## src/rtl/mips_io_port.sv

```systemverilog
// mips_io_port: memory-mapped OUT/IN/STATUS/CTRL window on the MIPS data bus.
// Define MIPS_IO_DEBOUNCE_EN to insert the cand/cnt debounce stage on the input path.
module mips_io_port #(
    parameter logic [31:0] BASE_ADDR       = 32'h1001_0100,
    parameter int          IN_WIDTH        = 8,
    parameter int          DEBOUNCE_CYCLES = 16
) (
    input  logic                clk,
    input  logic                reset,
    input  logic [31:0]         Address,
    input  logic [31:0]         WriteData,
    input  logic                MemWrite,
    input  logic                MemRead,
    output logic [31:0]         ReadData,
    output logic                Hit,
    input  logic [IN_WIDTH-1:0] PortIn,
    output logic [31:0]         PortOut,
    output logic                IRQ
);

    logic [1:0]          idx;
    logic                wr;
    logic                wr_out;
    logic                wr_stat;
    logic                wr_ctrl;
    logic                chg;
    logic                chg_next;
    logic                ie;
    logic                ie_next;
    logic [IN_WIDTH-1:0] sync1;
    logic [IN_WIDTH-1:0] sync2;
    logic [IN_WIDTH-1:0] stable;
    logic [IN_WIDTH-1:0] stable_next;

    assign idx = Address[3:2];
    assign Hit = (Address[31:4] == BASE_ADDR[31:4])
              && (Address[1:0] == 2'b00);

    assign wr      = Hit && MemWrite;
    assign wr_out  = wr && (idx == 2'd0);
    assign wr_stat = wr && (idx == 2'd2);
    assign wr_ctrl = wr && (idx == 2'd3);

    // Load data: selected register on a window hit with MemRead, else zero.
    always_comb begin
        ReadData = 32'h0;
        if (Hit && MemRead) begin
            unique case (idx)
                2'd0: ReadData = PortOut;
                2'd1: ReadData = 32'(stable);
                2'd2: ReadData = {31'h0, chg};
                2'd3: ReadData = {31'h0, ie};
                default: ReadData = 32'h0;
            endcase
        end
    end

    // Two-flop synchronizer for the asynchronous board input.
    always_ff @(posedge clk) begin
        if (!reset) begin
            sync1 <= '0;
            sync2 <= '0;
        end else begin
            sync1 <= PortIn;
            sync2 <= sync1;
        end
    end

`ifdef MIPS_IO_DEBOUNCE_EN
    localparam int CW = (DEBOUNCE_CYCLES > 1) ? $clog2(DEBOUNCE_CYCLES) : 1;
    localparam logic [CW-1:0] CNT_MAX = CW'(DEBOUNCE_CYCLES - 1);

    logic [IN_WIDTH-1:0] cand;
    logic [IN_WIDTH-1:0] cand_next;
    logic [CW-1:0]       cnt;
    logic [CW-1:0]       cnt_next;

    // Any disagreement restarts the count; only a full stable run commits.
    always_comb begin
        stable_next = stable;
        cand_next   = cand;
        cnt_next    = '0;
        if (sync2 != cand) begin
            cand_next = sync2;
        end else if (cand != stable) begin
            if (cnt == CNT_MAX) begin
                stable_next = cand;
            end else begin
                cnt_next = cnt + CW'(1);
            end
        end
    end

    // Debounce candidate and run-length counter.
    always_ff @(posedge clk) begin
        if (!reset) begin
            cand <= '0;
            cnt  <= '0;
        end else begin
            cand <= cand_next;
            cnt  <= cnt_next;
        end
    end
`else
    // Without debounce the synchronized value is taken every edge.
    always_comb begin
        stable_next = sync2;
    end
`endif

    // A new stable value beats a same-edge write-1-to-clear.
    always_comb begin
        chg_next = (stable_next != stable)
                 | (chg & ~(wr_stat & WriteData[0]));
        ie_next  = wr_ctrl ? WriteData[0] : ie;
    end

    // Architectural registers and the registered interrupt.
    always_ff @(posedge clk) begin
        if (!reset) begin
            PortOut <= 32'h0;
            stable  <= '0;
            chg     <= 1'b0;
            ie      <= 1'b0;
            IRQ     <= 1'b0;
        end else begin
            if (wr_out) begin
                PortOut <= WriteData;
            end
            stable <= stable_next;
            chg    <= chg_next;
            ie     <= ie_next;
            IRQ    <= chg_next & ie_next;
        end
    end

endmodule

```

## config.mk

```make
export PLATFORM = asap7
export DESIGN_NAME = mips_io_port
export DESIGN_NICKNAME = d
export VERILOG_FILES = /design/src/rtl/mips_io_port.sv
export SDC_FILE = /design/constraint.sdc
export NUM_CORES = 1
export LEC_CHECK = 0
export ABC_AREA = 1
export BUFFER_PORTS_ARGS = -buffer_cell BUFx2_ASAP7_75t_R
export CORE_MARGIN = 2
export CORE_UTILIZATION = 50
export CORNER = BC
export DETAILED_ROUTE_END_ITERATION = 10
export HOLD_SLACK_MARGIN = 12.0
export PLACE_DENSITY = 0.89
export SYNTH_ARGS = -nofsm -noshare
export SYNTH_HDL_FRONTEND = slang
export SYNTH_SLANG_ARGS = --single-unit
```

## constraint.sdc

```tcl
# times in ps, capacitances in fF
create_clock -name clk -period 190 [get_ports clk]
set_input_delay 0 -clock clk [delete_from_list [all_inputs] [get_ports clk]]
set_output_delay 0 -clock clk [all_outputs]
set_load 1 [all_outputs]
```

## asap7_excerpts/config.mk

```make
# From asap7/config.mk (excerpt)
# A value set with ?= is a default, which the design's own settings replace.
export DONT_USE_CELLS          = *x1p*_ASAP7* *xp*_ASAP7*
export DONT_USE_CELLS          += SDF* ICG*
export PLACE_DENSITY ?= 0.60
export MIN_ROUTING_LAYER       ?= M2
export MIN_CLK_ROUTING_LAYER   ?= M4
export MAX_ROUTING_LAYER       ?= M7
```

## asap7_excerpts/tech.lef

```lef
# From asap7/lef/asap7_tech_1x_201209.lef (excerpt)
LAYER M2
  TYPE ROUTING ;
  DIRECTION HORIZONTAL ;
  WIDTH 0.018 ;
  PITCH 0.045 0.036 ;
END M2
LAYER M3
  TYPE ROUTING ;
  DIRECTION VERTICAL ;
  PITCH 0.036 ;
  WIDTH 0.018 ;
END M3
LAYER M4
  TYPE ROUTING ;
  DIRECTION HORIZONTAL ;
  PITCH 0.048 ;
  WIDTH 0.024 ;
END M4
LAYER M5
  TYPE ROUTING ;
  DIRECTION VERTICAL ;
  PITCH 0.048 ;
  WIDTH 0.024 ;
END M5
LAYER M6
  TYPE ROUTING ;
  DIRECTION HORIZONTAL ;
  PITCH 0.064 ;
  WIDTH 0.032 ;
END M6
LAYER M7
  TYPE ROUTING ;
  DIRECTION VERTICAL ;
  PITCH 0.064 ;
  WIDTH 0.032 ;
  TYPE ROUTING ;
  DIRECTION VERTICAL ;
END M7
# From asap7/lef/asap7sc7p5t_28_R_1x_220121a.lef (excerpt)
SITE asap7sc7p5t
  CLASS CORE ;
  SIZE 0.054 BY 0.270 ;
END asap7sc7p5t
```

## asap7_excerpts/setRC.tcl

```tcl
# From asap7/setRC.tcl (excerpt)
# kohm/um and fF/um, for estimates until the routed wires are extracted.
set_layer_rc -layer M2 -resistance 4.62311E-02 -capacitance 1.84542E-01
set_layer_rc -layer M3 -resistance 3.63251E-02 -capacitance 1.53955E-01
set_layer_rc -layer M4 -resistance 2.03083E-02 -capacitance 1.89434E-01
set_layer_rc -layer M5 -resistance 1.93005E-02 -capacitance 1.71593E-01
set_layer_rc -layer M6 -resistance 1.18619E-02 -capacitance 1.76146E-01
set_layer_rc -layer M7 -resistance 1.25311E-02 -capacitance 1.47030E-01
set_wire_rc -signal -resistance 3.23151E-02 -capacitance 1.73323E-01
set_wire_rc -clock -resistance 5.13971E-02 -capacitance 1.44549E-01
```

## asap7_excerpts/cells.lib

```liberty
/* Parts of the Liberty data used for synthesis and timing (excerpt, values as in the source). It
   holds, for a selection of cell families, the type with the most instances after synthesis of run
   1. It also covers part of the worst setup path after synthesis of run 1. Some of that path's arcs
   have their delay table, with only the index points near the path's slews and loads. The other
   tables are samples, cut to their first index points. Units and nominal conditions, the same in
   each file, are given once. Other cells, attributes and tables are omitted. */
/* asap7/lib/NLDM/asap7sc7p5t_INVBUF_RVT_FF_nldm_220122.lib.gz */
library (asap7sc7p5t_INVBUF_RVT_FF_nldm_211120) {
  delay_model : table_lookup;
  capacitive_load_unit (1,ff);
  leakage_power_unit : "1pW";
  time_unit : "1ps";
  voltage_unit : "1V";
  input_threshold_pct_fall : 50;
  input_threshold_pct_rise : 50;
  nom_temperature : 0;
  nom_voltage : 0.77;
  output_threshold_pct_fall : 50;
  output_threshold_pct_rise : 50;
  slew_lower_threshold_pct_fall : 10;
  slew_lower_threshold_pct_rise : 10;
  slew_upper_threshold_pct_fall : 90;
  slew_upper_threshold_pct_rise : 90;
  operating_conditions (PVT_0P77V_0C) {
    process : 1;
    temperature : 0;
    voltage : 0.77;
  }
  lu_table_template (delay_template_7x7_x1) {
    variable_1 : input_net_transition;
    variable_2 : total_output_net_capacitance;
  }
  cell (BUFx6f_ASAP7_75t_R) {
    area : 0.1458;
    pin (Y) {
      direction : output;
      function : "A";
      timing () {
        related_pin : "A";
        timing_sense : positive_unate;
        timing_type : combinational;
        cell_fall (delay_template_7x7_x1) {
          index_1 ("5, 10, 20, 40");
          index_2 ("5.76, 11.52");
          values ( \
            "13.293, 16.0337", \
            "14.9841, 17.745", \
            "18.0847, 20.795", \
            "22.59, 25.426" \
          );
        }
      }
    }
    pin (A) {
      direction : input;
      capacitance : 1.33316;
    }
  }
  cell (INVx1_ASAP7_75t_R) {
    area : 0.04374;
    leakage_power () {
      value : 32.6162;
    }
    pin (Y) {
      direction : output;
      function : "!A";
    }
    pin (A) {
      direction : input;
      capacitance : 0.683716;
    }
  }
}
/* asap7/lib/NLDM/asap7sc7p5t_OA_RVT_FF_nldm_211120.lib.gz */
library (asap7sc7p5t_OA_RVT_FF_nldm_211120) {
  cell (OAI21x1_ASAP7_75t_R) {
    area : 0.11664;
    leakage_power () {
      value : 91.5746;
    }
    pin (Y) {
      direction : output;
      function : "(!A1 * !A2) + (!B)";
    }
    pin (A1) {
      direction : input;
      capacitance : 1.23921;
    }
    pin (A2) {
      direction : input;
      capacitance : 1.07892;
    }
    pin (B) {
      direction : input;
      capacitance : 1.37889;
    }
  }
}
/* asap7/lib/NLDM/asap7sc7p5t_SIMPLE_RVT_FF_nldm_211120.lib.gz */
library (asap7sc7p5t_SIMPLE_RVT_FF_nldm_250407) {
  lu_table_template (delay_template_7x7) {
    variable_1 : input_net_transition;
    variable_2 : total_output_net_capacitance;
  }
  power_lut_template (power_template_7x7) {
    variable_1 : input_transition_time;
    variable_2 : total_output_net_capacitance;
  }
  cell (AND2x2_ASAP7_75t_R) {
    area : 0.08748;
    cell_leakage_power : 91.3895;
    leakage_power () {
      value : 91.3895;
    }
    pin (Y) {
      direction : output;
      function : "(A * B)";
    }
    pin (A) {
      direction : input;
      capacitance : 0.565527;
    }
    pin (B) {
      direction : input;
      capacitance : 0.577011;
    }
  }
  cell (AND3x1_ASAP7_75t_R) {
    area : 0.08748;
    pin (Y) {
      direction : output;
      function : "(A * B * C)";
      timing () {
        related_pin : "A";
        timing_sense : positive_unate;
        timing_type : combinational;
        cell_fall (delay_template_7x7) {
          index_1 ("10, 20, 40");
          index_2 ("0.72, 1.44, 2.88");
          values ( \
            "11.8677, 13.7837, 17.2888", \
            "14.2767, 16.2625, 19.8274", \
            "17.5378, 19.602, 23.245" \
          );
        }
      }
    }
    pin (A) {
      direction : input;
      capacitance : 0.653322;
    }
    pin (B) {
      direction : input;
      capacitance : 0.612447;
    }
    pin (C) {
      direction : input;
      capacitance : 0.645417;
    }
  }
  cell (NAND2x1_ASAP7_75t_R) {
    area : 0.08748;
    pin (Y) {
      direction : output;
      function : "(!A) + (!B)";
      timing () {
        related_pin : "B";
        timing_sense : negative_unate;
        timing_type : combinational;
        cell_rise (delay_template_7x7) {
          index_1 ("5, 10, 20");
          index_2 ("0.72, 1.44, 2.88, 5.76");
          values ( \
            "6.22961, 8.31209, 12.2772, 19.9626", \
            "7.80387, 9.91639, 13.8902, 21.6295", \
            "10.0462, 12.84, 17.2648, 25.0184" \
          );
        }
      }
    }
    pin (A) {
      direction : input;
      capacitance : 1.07898;
    }
    pin (B) {
      direction : input;
      capacitance : 1.08055;
    }
  }
  cell (NOR2x1_ASAP7_75t_R) {
    area : 0.08748;
    cell_leakage_power : 45.8729;
    leakage_power () {
      value : 45.8729;
    }
    pin (Y) {
      direction : output;
      function : "(!A * !B)";
      internal_power () {
        related_pin : "B";
        rise_power (power_template_7x7) {
          index_1 ("5, 10");
          index_2 ("0.72, 1.44, 2.88");
          values ( \
            "0.582777, 0.596245, 0.607077", \
            "0.567803, 0.578972, 0.593691" \
          );
        }
      }
    }
    pin (A) {
      direction : input;
      capacitance : 1.08944;
    }
    pin (B) {
      direction : input;
      capacitance : 1.10419;
    }
  }
  cell (NOR2x2_ASAP7_75t_R) {
    area : 0.1458;
    pin (Y) {
      direction : output;
      function : "(!A * !B)";
      timing () {
        related_pin : "A";
        timing_sense : negative_unate;
        timing_type : combinational;
        cell_rise (delay_template_7x7) {
          index_1 ("5, 10");
          index_2 ("1.44, 2.88");
          values ( \
            "6.8297, 8.7579", \
            "8.0315, 10.0268" \
          );
        }
      }
    }
    pin (A) {
      direction : input;
      capacitance : 2.10831;
    }
    pin (B) {
      direction : input;
      capacitance : 2.22658;
    }
  }
}
/* asap7/lib/NLDM/asap7sc7p5t_SEQ_RVT_FF_nldm_220123.lib */
library (asap7sc7p5t_SEQ_RVT_FF_nldm_220123) {
  power_lut_template (passive_power_template_7x1) {
    variable_1 : input_transition_time;
  }
  cell (DFFHQNx1_ASAP7_75t_R) {
    area : 0.2916;
    leakage_power () {
      value : 150.698;
    }
    pin (QN) {
      direction : output;
      function : "IQN";
    }
    pin (CLK) {
      direction : input;
      capacitance : 0.52201;
      internal_power () {
        when : "(!D * !QN)";
        fall_power (passive_power_template_7x1) {
          index_1 ("5, 10, 20");
          values ( \
            "0.729938, 0.724046, 0.718802" \
          );
        }
      }
    }
    pin (D) {
      direction : input;
      capacitance : 0.62135;
    }
    ff (IQN,IQNN) {
      clocked_on : "CLK";
      next_state : "!D";
    }
  }
}
```

* Cells and area after synthesis of run 1, for the excerpt's cell types
** Instances and area
- INVx1 :: count 71, area 3.106 um^2
- NOR2x1 :: count 64, area 5.599 um^2
- DFFHQNx1 :: count 59, area 17.204 um^2
- AND2x2 :: count 43, area 3.762 um^2
- OAI21x1 :: count 31, area 3.616 um^2
- NOR2x2 :: count 29, area 4.228 um^2
- NAND2x1 :: count 12, area 1.050 um^2
- BUFx6f :: count 10, area 1.458 um^2
- AND3x1 :: count 4, area 0.350 um^2
- types not in the excerpt (12) :: count 34, area 4.316 um^2
- total :: count 357, area 44.688 um^2

* Worst setup path after synthesis of run 1, arc by arc
No wires, ideal clock.
** Launch
- Path type :: input-to-reg
- Input arrival :: 0.0 ps
** Arc by arc
- AND2x2 :: arc A -> Y, edge in and out fall -> fall, input slew 0.0 ps, load 1.08 fF, cell delay 12.5 ps, output arrival 12.5 ps
- NAND2x1 :: arc B -> Y, edge in and out fall -> rise, input slew 6.4 ps, load 1.05 fF, cell delay 7.6 ps, output arrival 20.2 ps
- NOR2x1 :: arc A -> Y, edge in and out rise -> fall, input slew 11.9 ps, load 1.08 fF, cell delay 9.9 ps, output arrival 30.0 ps
- NAND2x1 :: arc B -> Y, edge in and out fall -> rise, input slew 10.9 ps, load 2.23 fF, cell delay 12.4 ps, output arrival 42.4 ps
- NOR2x2 :: arc B -> Y, edge in and out rise -> fall, input slew 18.5 ps, load 4.18 fF, cell delay 13.0 ps, output arrival 55.4 ps
- AND3x1 :: arc A -> Y, edge in and out fall -> fall, input slew 16.8 ps, load 1.33 fF, cell delay 15.2 ps, output arrival 70.6 ps
- BUFx6f :: arc A -> Y, edge in and out fall -> fall, input slew 9.4 ps, load 9.64 fF, cell delay 16.6 ps, output arrival 87.2 ps
- BUFx6f :: arc A -> Y, edge in and out fall -> fall, input slew 11.6 ps, load 6.59 fF, cell delay 15.9 ps, output arrival 103.1 ps
- AND2x2 :: arc A -> Y, edge in and out fall -> fall, input slew 9.1 ps, load 2.11 fF, cell delay 17.2 ps, output arrival 120.3 ps
- NOR2x2 :: arc A -> Y, edge in and out fall -> rise, input slew 8.9 ps, load 0.62 fF, cell delay 6.6 ps, output arrival 127.0 ps
** At the end point
- Arrival :: 127.0 ps
- Required time :: 174.6 ps
- Slack :: 47.6 ps

==> results of run 1 <==
state kept, by name (all words and copies together) (netlist names):
signal       count
PortOut         32
stable           8
stable_next      8
sync1            8
IRQ              1
chg              1
ie               1
critical path: cells and delay by family:
kind / cells / cell delay, ps
buffers and inverters: 3 / 50
AND/OR/NAND/NOR: 8 / 104
worst max path at each step:
stage / depth (start not counted) / endpoint / startpoint
after floorplan: 10 / PortOut[22] / Address[16]
after global placement: 10 / PortOut[14] / Address[16]
after detailed placement: 10 / PortOut[14] / Address[16]
after CTS: 11 / ReadData[1] / Address[16]
after global routing: 11 / ReadData[26] / Address[30]
final: 11 / ReadData[29] / Address[16]
layer usage:
layer  part of all wire  up-vias
M2                 0.30     2195
M3                 0.53      304
M1                    -     1732
M7               0.0040        -
M5                0.057        4
M4                 0.11       94
M6              0.00066        4
logic make-up after synthesis:
logic type | share of synthesized area
AO/OA/AOI/OAI | 0.123
buffers and inverters | 0.113
flip-flops | 0.385
XOR/XNOR | 0.0287
AND/OR/NAND/NOR | 0.350
final cells by class:
class,count,area (µm²),share of cell area
clock inverters,5,0.467,0.00645
inverters,72,3.16,0.0438
multi-input cells,210,22.4,0.310
clock buffers,11,1.53,0.0212
flip-flops and latches,59,17.2,0.238
well taps,68,1.98,0.0274
repair buffers,346,25.5,0.353
cells in the final DEF (no fill, tap or decap), drive strengths merged:
master  netlist  final
BUF          16    357
NOR2         93     93
INV          72     77
DFFHQN       59     59
AND2         43     43
OAI21        31     31
NAND2        13     13
XNOR2         8      8
OAI22         7      7
AND3          4      4
AOI21         3      3
AND4          2      2
NAND3         2      2
AO22          1      1
AO21          1      1
OA21          1      1
AOI211        1      1
power by group through the flow:
stage | Sequential [mW] | Combinational (mW) | Clock [mW]
floorplan | 0.495 | 0.0475 | 0
global placement | 0.496 | 0.0870 | 0
detailed placement | 0.496 | 0.0882 | 0
CTS | 0.477 | 0.124 | 0.432
global route | 0.478 | 0.163 | 0.451
finish | 0.478 | 0.158 | 0.437
metrics by stage:
| stage | hold slack [ps] | instance area (µm²) | cells | util | setup WS, ps |
|---|---|---|---|---|---|
| finish | 12.4 | 72.3 | 771 | 0.838 | 26.4 |
| global route | 10.4 | 72.3 | 771 | 0.838 | 20.2 |
| CTS | -24.0 | 66.5 | 691 | 0.771 | 29.5 |
| detailed placement | 13.9 | 55.9 | 558 | 0.649 | 24.4 |
| global placement | 13.8 | 55.9 | 558 | 0.649 | 26.1 |
| floorplan | 2.15 | 44.7 | 357 | - | 47.6 |
repair_timing:
action	in CTS	in global routing
endpoints found under the setup margin	0	0
setup buffers	0	0
hold buffers	117	80
hold endpoints to repair	59	44
==> flow_summary.json, run 1 <==
{
  "start_kind": "input pin",
  "wl_m2_um": 451,
  "grt_max_degree": 29,
  "clk_pin_slew_ps": 28,
  "required_ps": 190,
  "postRouteWirelength_um": 1510,
  "grt_pass1_wl_um": 1980,
  "rsz0062_at_grt": "false",
  "synth_common_cells": "INVx1 (71), NOR2x1 (64), DFFHQNx1 (59)",
  "first_iter_violations": 78,
  "power.internal_mw": 0.791,
  "grt_util_m2": 0.141,
  "grt_busiest_layer": "M3",
  "async_flop_share": 0,
  "ant_nets": 0,
  "path_class": "input pin to output pin",
  "cts_num_sinks": 59,
  "fillers": 326,
  "switching_power_mw": 0.281,
  "drt_pass1_iterations": 4,
  "hold_path_depth": 6,
  "grt_pass1_vias": 4021,
  "drive_gt1_frac": 0.634,
  "ys_seq_area_frac": 0.385,
  "yosys.cell_count.top_type": "INVx1",
  "final-setup-viol-count": 0,
  "p_clk_frac": 0.407,
  "wire_per_inst_um": 1.96,
  "p_sw_frac": 0.262,
  "slowest_stage": "AND2x2",
  "cts_resized": 0,
  "cts_tree": "done",
  "r2r_cells": 6,
  "rows": 34,
  "synth.distinct_cells": 21,
  "synth-main-ff-cell": "DFFHQNx1",
  "cts_buffer_depth": 2,
  "routed-via-count": 4333,
  "yosysTopAreaCell": "DFFHQNx1",
  "gr-usage-m3": 0.192,
  "min_from": "PortIn[1]",
  "arrival_ps": 164,
  "hpwl_um": 890,
  "syn_avg_cell_area_um2": 0.125,
  "grt_usage": 0.0863,
  "synth-seq-cells": 59,
  "cp_max_fo": 21,
  "leakagePower_nw": 46.4,
  "yosys_warnings": 1,
  "r2r-end": "IRQ",
  "start_util": 0.518,
  "powerDensity_nw_per_um2": 14800,
  "cap_violations": 0,
  "vdd_drop_max_mv": 5.43,
  "place_congestion": 0.555,
  "clkLatencyLatePin_ps": 46,
  "io_pins": 142,
  "fmax_mhz": 6110,
  "grt-ovfl-total": 0,
  "worst_pin_slew_ps": 87.0,
  "tns_ps": 0,
  "end_kind": "output pin",
  "timing.reg2reg.setup_slack_ps": 46,
  "dr_wl_m4_um": 161,
  "netlist.area_leader.share": 0.385,
  "vias_per_cell": 5.62,
  "drv_slew": 0,
  "yosys-top-cells-area": "DFFHQNx1 (38%), NOR2x1 (13%), NOR2x2 (9.5%)",
  "finalHoldViolations": 0,
  "pwr-share-seq": 0.446,
  "wl_m3_um": 800,
  "cts_made_buffers": 9,
  "drc": 0,
  "syn2layout_area_growth_pct": 61.8,
  "die_area_um2": 181,
  "fin_crit_sh": 0.861,
  "hold_path.class": "input pin to flop",
  "crit_path_cell_trace": "BUFx2 > AND2x2 > NAND2x1 > NOR2x1 > NAND2x1 > NOR2x2 > AND2x2 > NAND2x2 > BUFx6f > NOR2x1 > BUFx2",
  "fin_nets": 774,
  "min_to": "sync1[1]",
  "p_comb_frac": 0.147,
  "grt_util_m4": 0.0478,
  "n_antenna_cell": 0,
  "p_total_mw": 1.07,
  "slowest_delay_ps": 23,
  "skew_ps": 4.18,
  "core_area_um2": 86.3,
  "fp.dieH_um": 13.5,
  "synthesis.nets": 433,
  "portBuffers": 141,
  "syn_inst": 357,
  "min_period_ps": 164,
  "die_x_um": 13.5,
  "reg2reg_from": "stable_next[2]",
  "outcome": "finished clean",
  "root_buffer": "BUFx2",
  "htree_num_levels": 3,
  "slew_headroom": 0.728,
  "netlist_area_um2": 44.7
}
(Power assumes the default switching activity.)
==> inputs of run 2 (changes only) <==
- CTS_BUF_LIST: unset -> BUFx8_ASAP7_75t_R
- GPL_TIMING_DRIVEN: unset -> 0
==> run 2 against run 1 <==
Largest cell class unchanged. Sequential share of layout area up 0.45 points. Hold slack improved by 1.3 ps. Count of clock-buffer cells in the layout down 2. Wire length hardly changed. Sequential power about the same. Highest routed layer is now M5.
==> flow_summary.json, run 2 (synthesis gave the netlist of run 1 again) <==
{
  "hold_path.class": "input pin to flop",
  "largest_register": "PortOut",
  "fin_crit_sh": 0.859,
  "worst_pin_slew_ps": 86.3,
  "cap_violations": 0,
  "powerDensity_nw_per_um2": 15800,
  "grt_pass1_wl_um": 2100,
  "fillers": 326,
  "ant_nets": 0,
  "r2r_cells": 5,
  "wl_m2_um": 447,
  "fmax_mhz": 6130,
  "drive_gt1_frac": 0.614,
  "slew_headroom": 0.730,
  "n_antenna_cell": 0,
  "clk_pin_slew_ps": 14,
  "path_class": "input pin to output pin",
  "cts_buffer_depth": 2,
  "rows": 34,
  "end_kind": "output pin",
  "grt_usage": 0.0927,
  "min_to": "stable_next[3]",
  "cp_max_fo": 10,
  "pwr-share-seq": 0.430,
  "core_area_um2": 86.3,
  "grt_pass1_vias": 4119,
  "min_from": "reset",
  "postRouteWirelength_um": 1510,
  "drt_pass1_iterations": 4,
  "multi_input_area_um2": 22.4,
  "cts_made_buffers": 9,
  "cts_num_sinks": 59,
  "layout_commonest_cell": "BUFx2",
  "arrival_ps": 163,
  "power.internal_mw": 0.812,
  "rsz0062_at_grt": "false",
  "die_area_um2": 181,
  "fin_nets": 740,
  "p_comb_frac": 0.137,
  "clkLatencyLatePin_ps": 41,
  "tns_ps": 0,
  "grt_max_degree": 14,
  "timing.reg2reg.setup_slack_ps": 59,
  "largest_reg_flops": 32,
  "die_x_um": 13.5,
  "hold_path_depth": 4,
  "vias_per_cell": 5.80,
  "wl_m3_um": 787,
  "reg2reg_from": "stable[3]",
  "routed-via-count": 4272,
  "place_congestion": 0.549,
  "dr_wl_m4_um": 165,
  "final-setup-viol-count": 0,
  "finalHoldViolations": 0,
  "outcome": "finished clean",
  "portBuffers": 140,
  "start_util": 0.518,
  "io_pins": 142,
  "htree_num_levels": 3,
  "required_ps": 190,
  "start_kind": "input pin",
  "grt-ovfl-total": 0,
  "cts_resized": 0,
  "first_iter_violations": 51,
  "switching_power_mw": 0.308,
  "vdd_drop_max_mv": 5.78,
  "skew_ps": 2.70,
  "seq_area_um2": 17.2,
  "syn2layout_area_growth_pct": 58.8,
  "min_period_ps": 163,
  "p_sw_frac": 0.275,
  "drc": 0,
  "drv_slew": 0,
  "leakagePower_nw": 45.4,
  "place_inst": 565,
  "hpwl_um": 902,
  "fp.dieH_um": 13.5,
  "root_buffer": "BUFx8",
  "p_clk_frac": 0.433,
  "wire_per_inst_um": 2.05,
  "r2r-end": "IRQ",
  "final_cells": 737,
  "layout_common_cells": "BUFx2 (302), INVx1 (71), NOR2x1 (64)",
  "cts_tree": "done"
}
## run 2: cell type report
type,count,area share
clock buffers,9,0.0222
clock inverters,7,0.0160
plain buffers,16,0.0267
flip-flops and latches,59,0.242
inverters,72,0.0446
well taps,68,0.0279
multi-input cells,210,0.316
repair buffers,296,0.304
## run 2: what timing repair did
| action | CTS | global route |
|---|---|---|
| endpoints found under the hold margin | 49 | 24 |
| setup buffers | 0 | 0 |
| hold buffers | 118 | 38 |
| endpoints found under the setup margin | 0 | 0 |
## run 2: worst max-delay path, stage by stage
cell and delay, ps:
BUFx2 11, AND2x2 14, NAND2x1 8, NOR2x1 10
NAND2x1 12, NOR2x2 13, AND2x2 23, NAND2x2 16
BUFx6f 22, OAI22x1 12, BUFx2 19
## run 2: metal layers
metal / part of all wire / vias to the layer above / GRT usage
M7: 0 / - / 0
M6: 0 / 0 / 0
M5: 0.072 / 0 / 0.0409
M4: 0.11 / 100 / 0.0459
M3: 0.52 / 311 / 0.206
M2: 0.30 / 2197 / 0.157
M1: - / 1664 / -
## run 2: worst max-delay path by stage
stage,cells past startpoint,from,end
final,11,Address[16],ReadData[2]
after global routing,11,Address[30],ReadData[4]
after CTS,11,Address[30],ReadData[5]
after detailed placement,11,Address[30],PortOut[21]
after global placement,11,Address[30],PortOut[22]
after floorplan,10,Address[16],PortOut[22]
## run 2: through the flow
step / power, mW / instance area [µm²] / worst slack, ps / hold slack, ps / utilization
CTS: 1.09 / 68.2 / 28.0 / -14.2 / 0.791
detailed placement: 0.585 / 56.9 / 26.6 / 13.8 / 0.659
global route: 1.14 / 71.0 / 18.6 / 15.3 / 0.823
global placement: 0.583 / 56.9 / 26.8 / 13.8 / 0.659
finish: 1.12 / 71.0 / 26.8 / 13.7 / 0.823
floorplan: 0.543 / 44.7 / 47.6 / 2.15 / -
## run 2: power by group through the flow
stage | clock, mW | combinational [mW] | sequential, mW
after floorplan | 0 | 0.0475 | 0.495
after global placement | 0 | 0.0876 | 0.496
after detailed placement | 0 | 0.0888 | 0.496
after CTS | 0.477 | 0.134 | 0.481
after global routing | 0.499 | 0.159 | 0.482
final | 0.485 | 0.154 | 0.481
==> inputs of run 3 (changes only) <==
- ABC_AREA: 1 -> unset
- GPL_TIMING_DRIVEN: 0 -> unset
- MAX_ROUTING_LAYER: unset -> M5
- PLACE_DENSITY: 0.89 -> 0.91
==> run 3 against run 2 <==
Non-clock buffer count down 27. Cell area down 13%. Wire length decreased by 3.2%. Utilization shrank 0.57 points. Worst setup slack worse by 24 ps. Die area shrank 9.0%. Clock skew is 1.3 ps lower. Sequential power hardly changed. Maximum frequency is 13% lower. Global-route usage increased by 2.7 points. Synthesized cell count fell by 16%. Critical path type unchanged. Critical endpoint is now ReadData[4].
==> flow_summary.json, run 3 <==
{
  "layout_common_cells": "BUFx2 (276), DFFHQNx1 (59), INVx1 (58)",
  "netlist.area_leader.share": 0.441,
  "yosys.cell_count.top_type": "DFFHQNx1",
  "yosysTopAreaCell": "DFFHQNx1",
  "wl_m2_um": 422,
  "syn_avg_cell_area_um2": 0.130,
  "rows": 32,
  "pre_cts_slack_ps": -2.34,
  "required_ps": 190,
  "fp.dieH_um": 12.8,
  "grt_pass1_vias": 3831,
  "hold_path_depth": 2,
  "cp-startpoint": "Address[14]",
  "cp_max_fo": 9,
  "vdd_drop_max_mv": 5.02,
  "fin_crit_sh": 0.983,
  "min_to": "stable[4]",
  "timing.reg2reg.setup_slack_ps": 24,
  "clkLatencyLatePin_ps": 39,
  "drive_gt1_frac": 0.649,
  "drt_pass1_iterations": 4,
  "async_flop_share": 0,
  "powerDensity_nw_per_um2": 16800,
  "cts_num_sinks": 59,
  "cts_tree": "done",
  "first_iter_violations": 89,
  "drc": 0,
  "clk_pin_slew_ps": 10,
  "synthesis.nets": 376,
  "wire_per_inst_um": 2.27,
  "n_antenna_cell": 0,
  "ys_seq_area_frac": 0.441,
  "final_util": 0.817,
  "synth.distinct_cells": 24,
  "drv_slew": 0,
  "die_x_um": 12.8,
  "arrival_ps": 187,
  "setup_ws_ps": 3.19,
  "vias_per_cell": 6.31,
  "layout_commonest_cell": "BUFx2",
  "min_period_ps": 187,
  "largest_register": "PortOut",
  "cts_buffer_depth": 2,
  "grt_usage": 0.120,
  "leakagePower_nw": 40.2,
  "slew_headroom": 0.711,
  "root_buffer": "BUFx8",
  "reg2reg_from": "stable[5]",
  "hpwl_um": 803,
  "ant_nets": 0,
  "fin_nets": 653,
  "skew_ps": 1.40,
  "r2r-end": "IRQ",
  "r2r_cells": 6,
  "start_kind": "input pin",
  "holdWs_ps": 16.0,
  "end_kind": "output pin",
  "yosys-top-cells-area": "DFFHQNx1 (44%), OA211x2 (11%), NAND2x1 (8.5%)",
  "hold_path.class": "input pin to flop",
  "grt_pass1_wl_um": 1900,
  "synth-main-ff-cell": "DFFHQNx1",
  "netlist_area_um2": 39.0,
  "syn_inst": 300,
  "portBuffers": 141,
  "final-setup-viol-count": 0,
  "min_from": "reset",
  "start_util": 0.516,
  "die_area_um2": 165,
  "synth-seq-cells": 59,
  "syn2layout_area_growth_pct": 58.4,
  "postRouteWirelength_um": 1460,
  "core_area_um2": 75.6,
  "cts_made_buffers": 9,
  "dr_wl_m4_um": 140,
  "routed-via-count": 4068,
  "finalHoldViolations": 0,
  "htree_num_levels": 3,
  "io_pins": 142,
  "p_total_mw": 1.04,
  "grt-ovfl-total": 0,
  "grt_max_degree": 39,
  "cap_violations": 0,
  "synth_common_cells": "DFFHQNx1 (59), INVx1 (56), NAND2x1 (38)",
  "largest_reg_flops": 32,
  "fmax_mhz": 5350,
  "worst_pin_slew_ps": 92.4,
  "outcome": "finished clean",
  "wl_m3_um": 732,
  "path_class": "input pin to output pin",
  "place_congestion": 0.628,
  "yosys_warnings": 1
}
## run 3: changes by cell type in the layout (fill, tap and decap cells not counted), sizes merged, moves of 8 or more
cell | before | now
NOR2 | 93 | 25
OA211 | 0 | 36
XNOR2 | 8 | 0
BUF | 321 | 295
XOR2 | 0 | 8
NAND2 | 13 | 38
OR4 | 0 | 8
AND2 | 43 | 25
INV | 77 | 61
OAI21 | 31 | 2
## run 3: cell families (layout without fill, tap and decap cells)
group | Yosys count | count (layout) | share of synthesized area
AND/OR/NAND/NOR | 110 | 110 | 0.255
XOR/XNOR | 8 | 8 | 0.0329
AO/OA/AOI/OAI | 48 | 48 | 0.148
buffers and inverters | 75 | 356 | 0.122
flip-flops | 59 | 59 | 0.441
## run 3: report_power, final
| part | total [mW] | leakage (nW) | switching, mW | internal (mW) |
|---|---|---|---|---|
| sequential | 0.483 | 9.65 | 0.00552 | 0.478 |
| combinational | 0.127 | 28.9 | 0.0443 | 0.0822 |
| clock | 0.429 | 1.65 | 0.184 | 0.244 |
| total | 1.04 | 40.2 | 0.234 | 0.804 |
## run 3: area by class of cell
class                      count  area (µm²)
clock buffer                  10        1.75
clock inverter                 5       0.262
fill                         277        13.8
inverter                      56        2.45
multi-input combinational    166        17.0
sequential                    59        17.2
tap                           64        1.87
timing repair buffer         285        21.2
## run 3: worst max-delay path, stage by stage
cell,delay (ps)
BUFx2,11
OR2x2,15
OR5x1,36
OR5x1,35
OR3x2,35
BUFx6f,22
OAI22x1,11
BUFx2,18
## run 3: what timing repair did
item | CTS | global route
gates resized for setup | 3 | 2
endpoints found under the hold margin | 45 | 16
setup buffers | 0 | 1
setup endpoints to repair | 14 | 29
hold buffers | 105 | 30
gates cloned | 1 | 0
pin swaps | 0 | 3
## run 3: routing by layer
metal  vias to the layer above  global-route usage  share of wire
M7                           -                   -              0
M6                           0                   -              0
M5                           0              0.0649           0.11
M4                         135              0.0254          0.096
M3                         378               0.205           0.50
M2                        2049               0.152           0.29
M1                        1506                   -              -
## run 3: how the worst max path moves through the flow
stage / end / slack, ps / cells after the start
floorplan: PortOut[31] / 23 / 7
global placement: ReadData[6] / -0.2 / 8
detailed placement: ReadData[6] / -2 / 8
CTS: ReadData[12] / 1 / 8
global route: ReadData[4] / -1 / 8
finish: ReadData[4] / 3 / 8
## run 3: stage by stage
stage | instance area, µm² | setup TNS [ps] | cells
global route | 61.7 | -2.35 | 645
floorplan | 39.0 | 0 | 300
detailed placement | 49.6 | -10.8 | 493
finish | 61.7 | 0 | 645
CTS | 59.4 | 0 | 614
global placement | 49.6 | -0.294 | 493
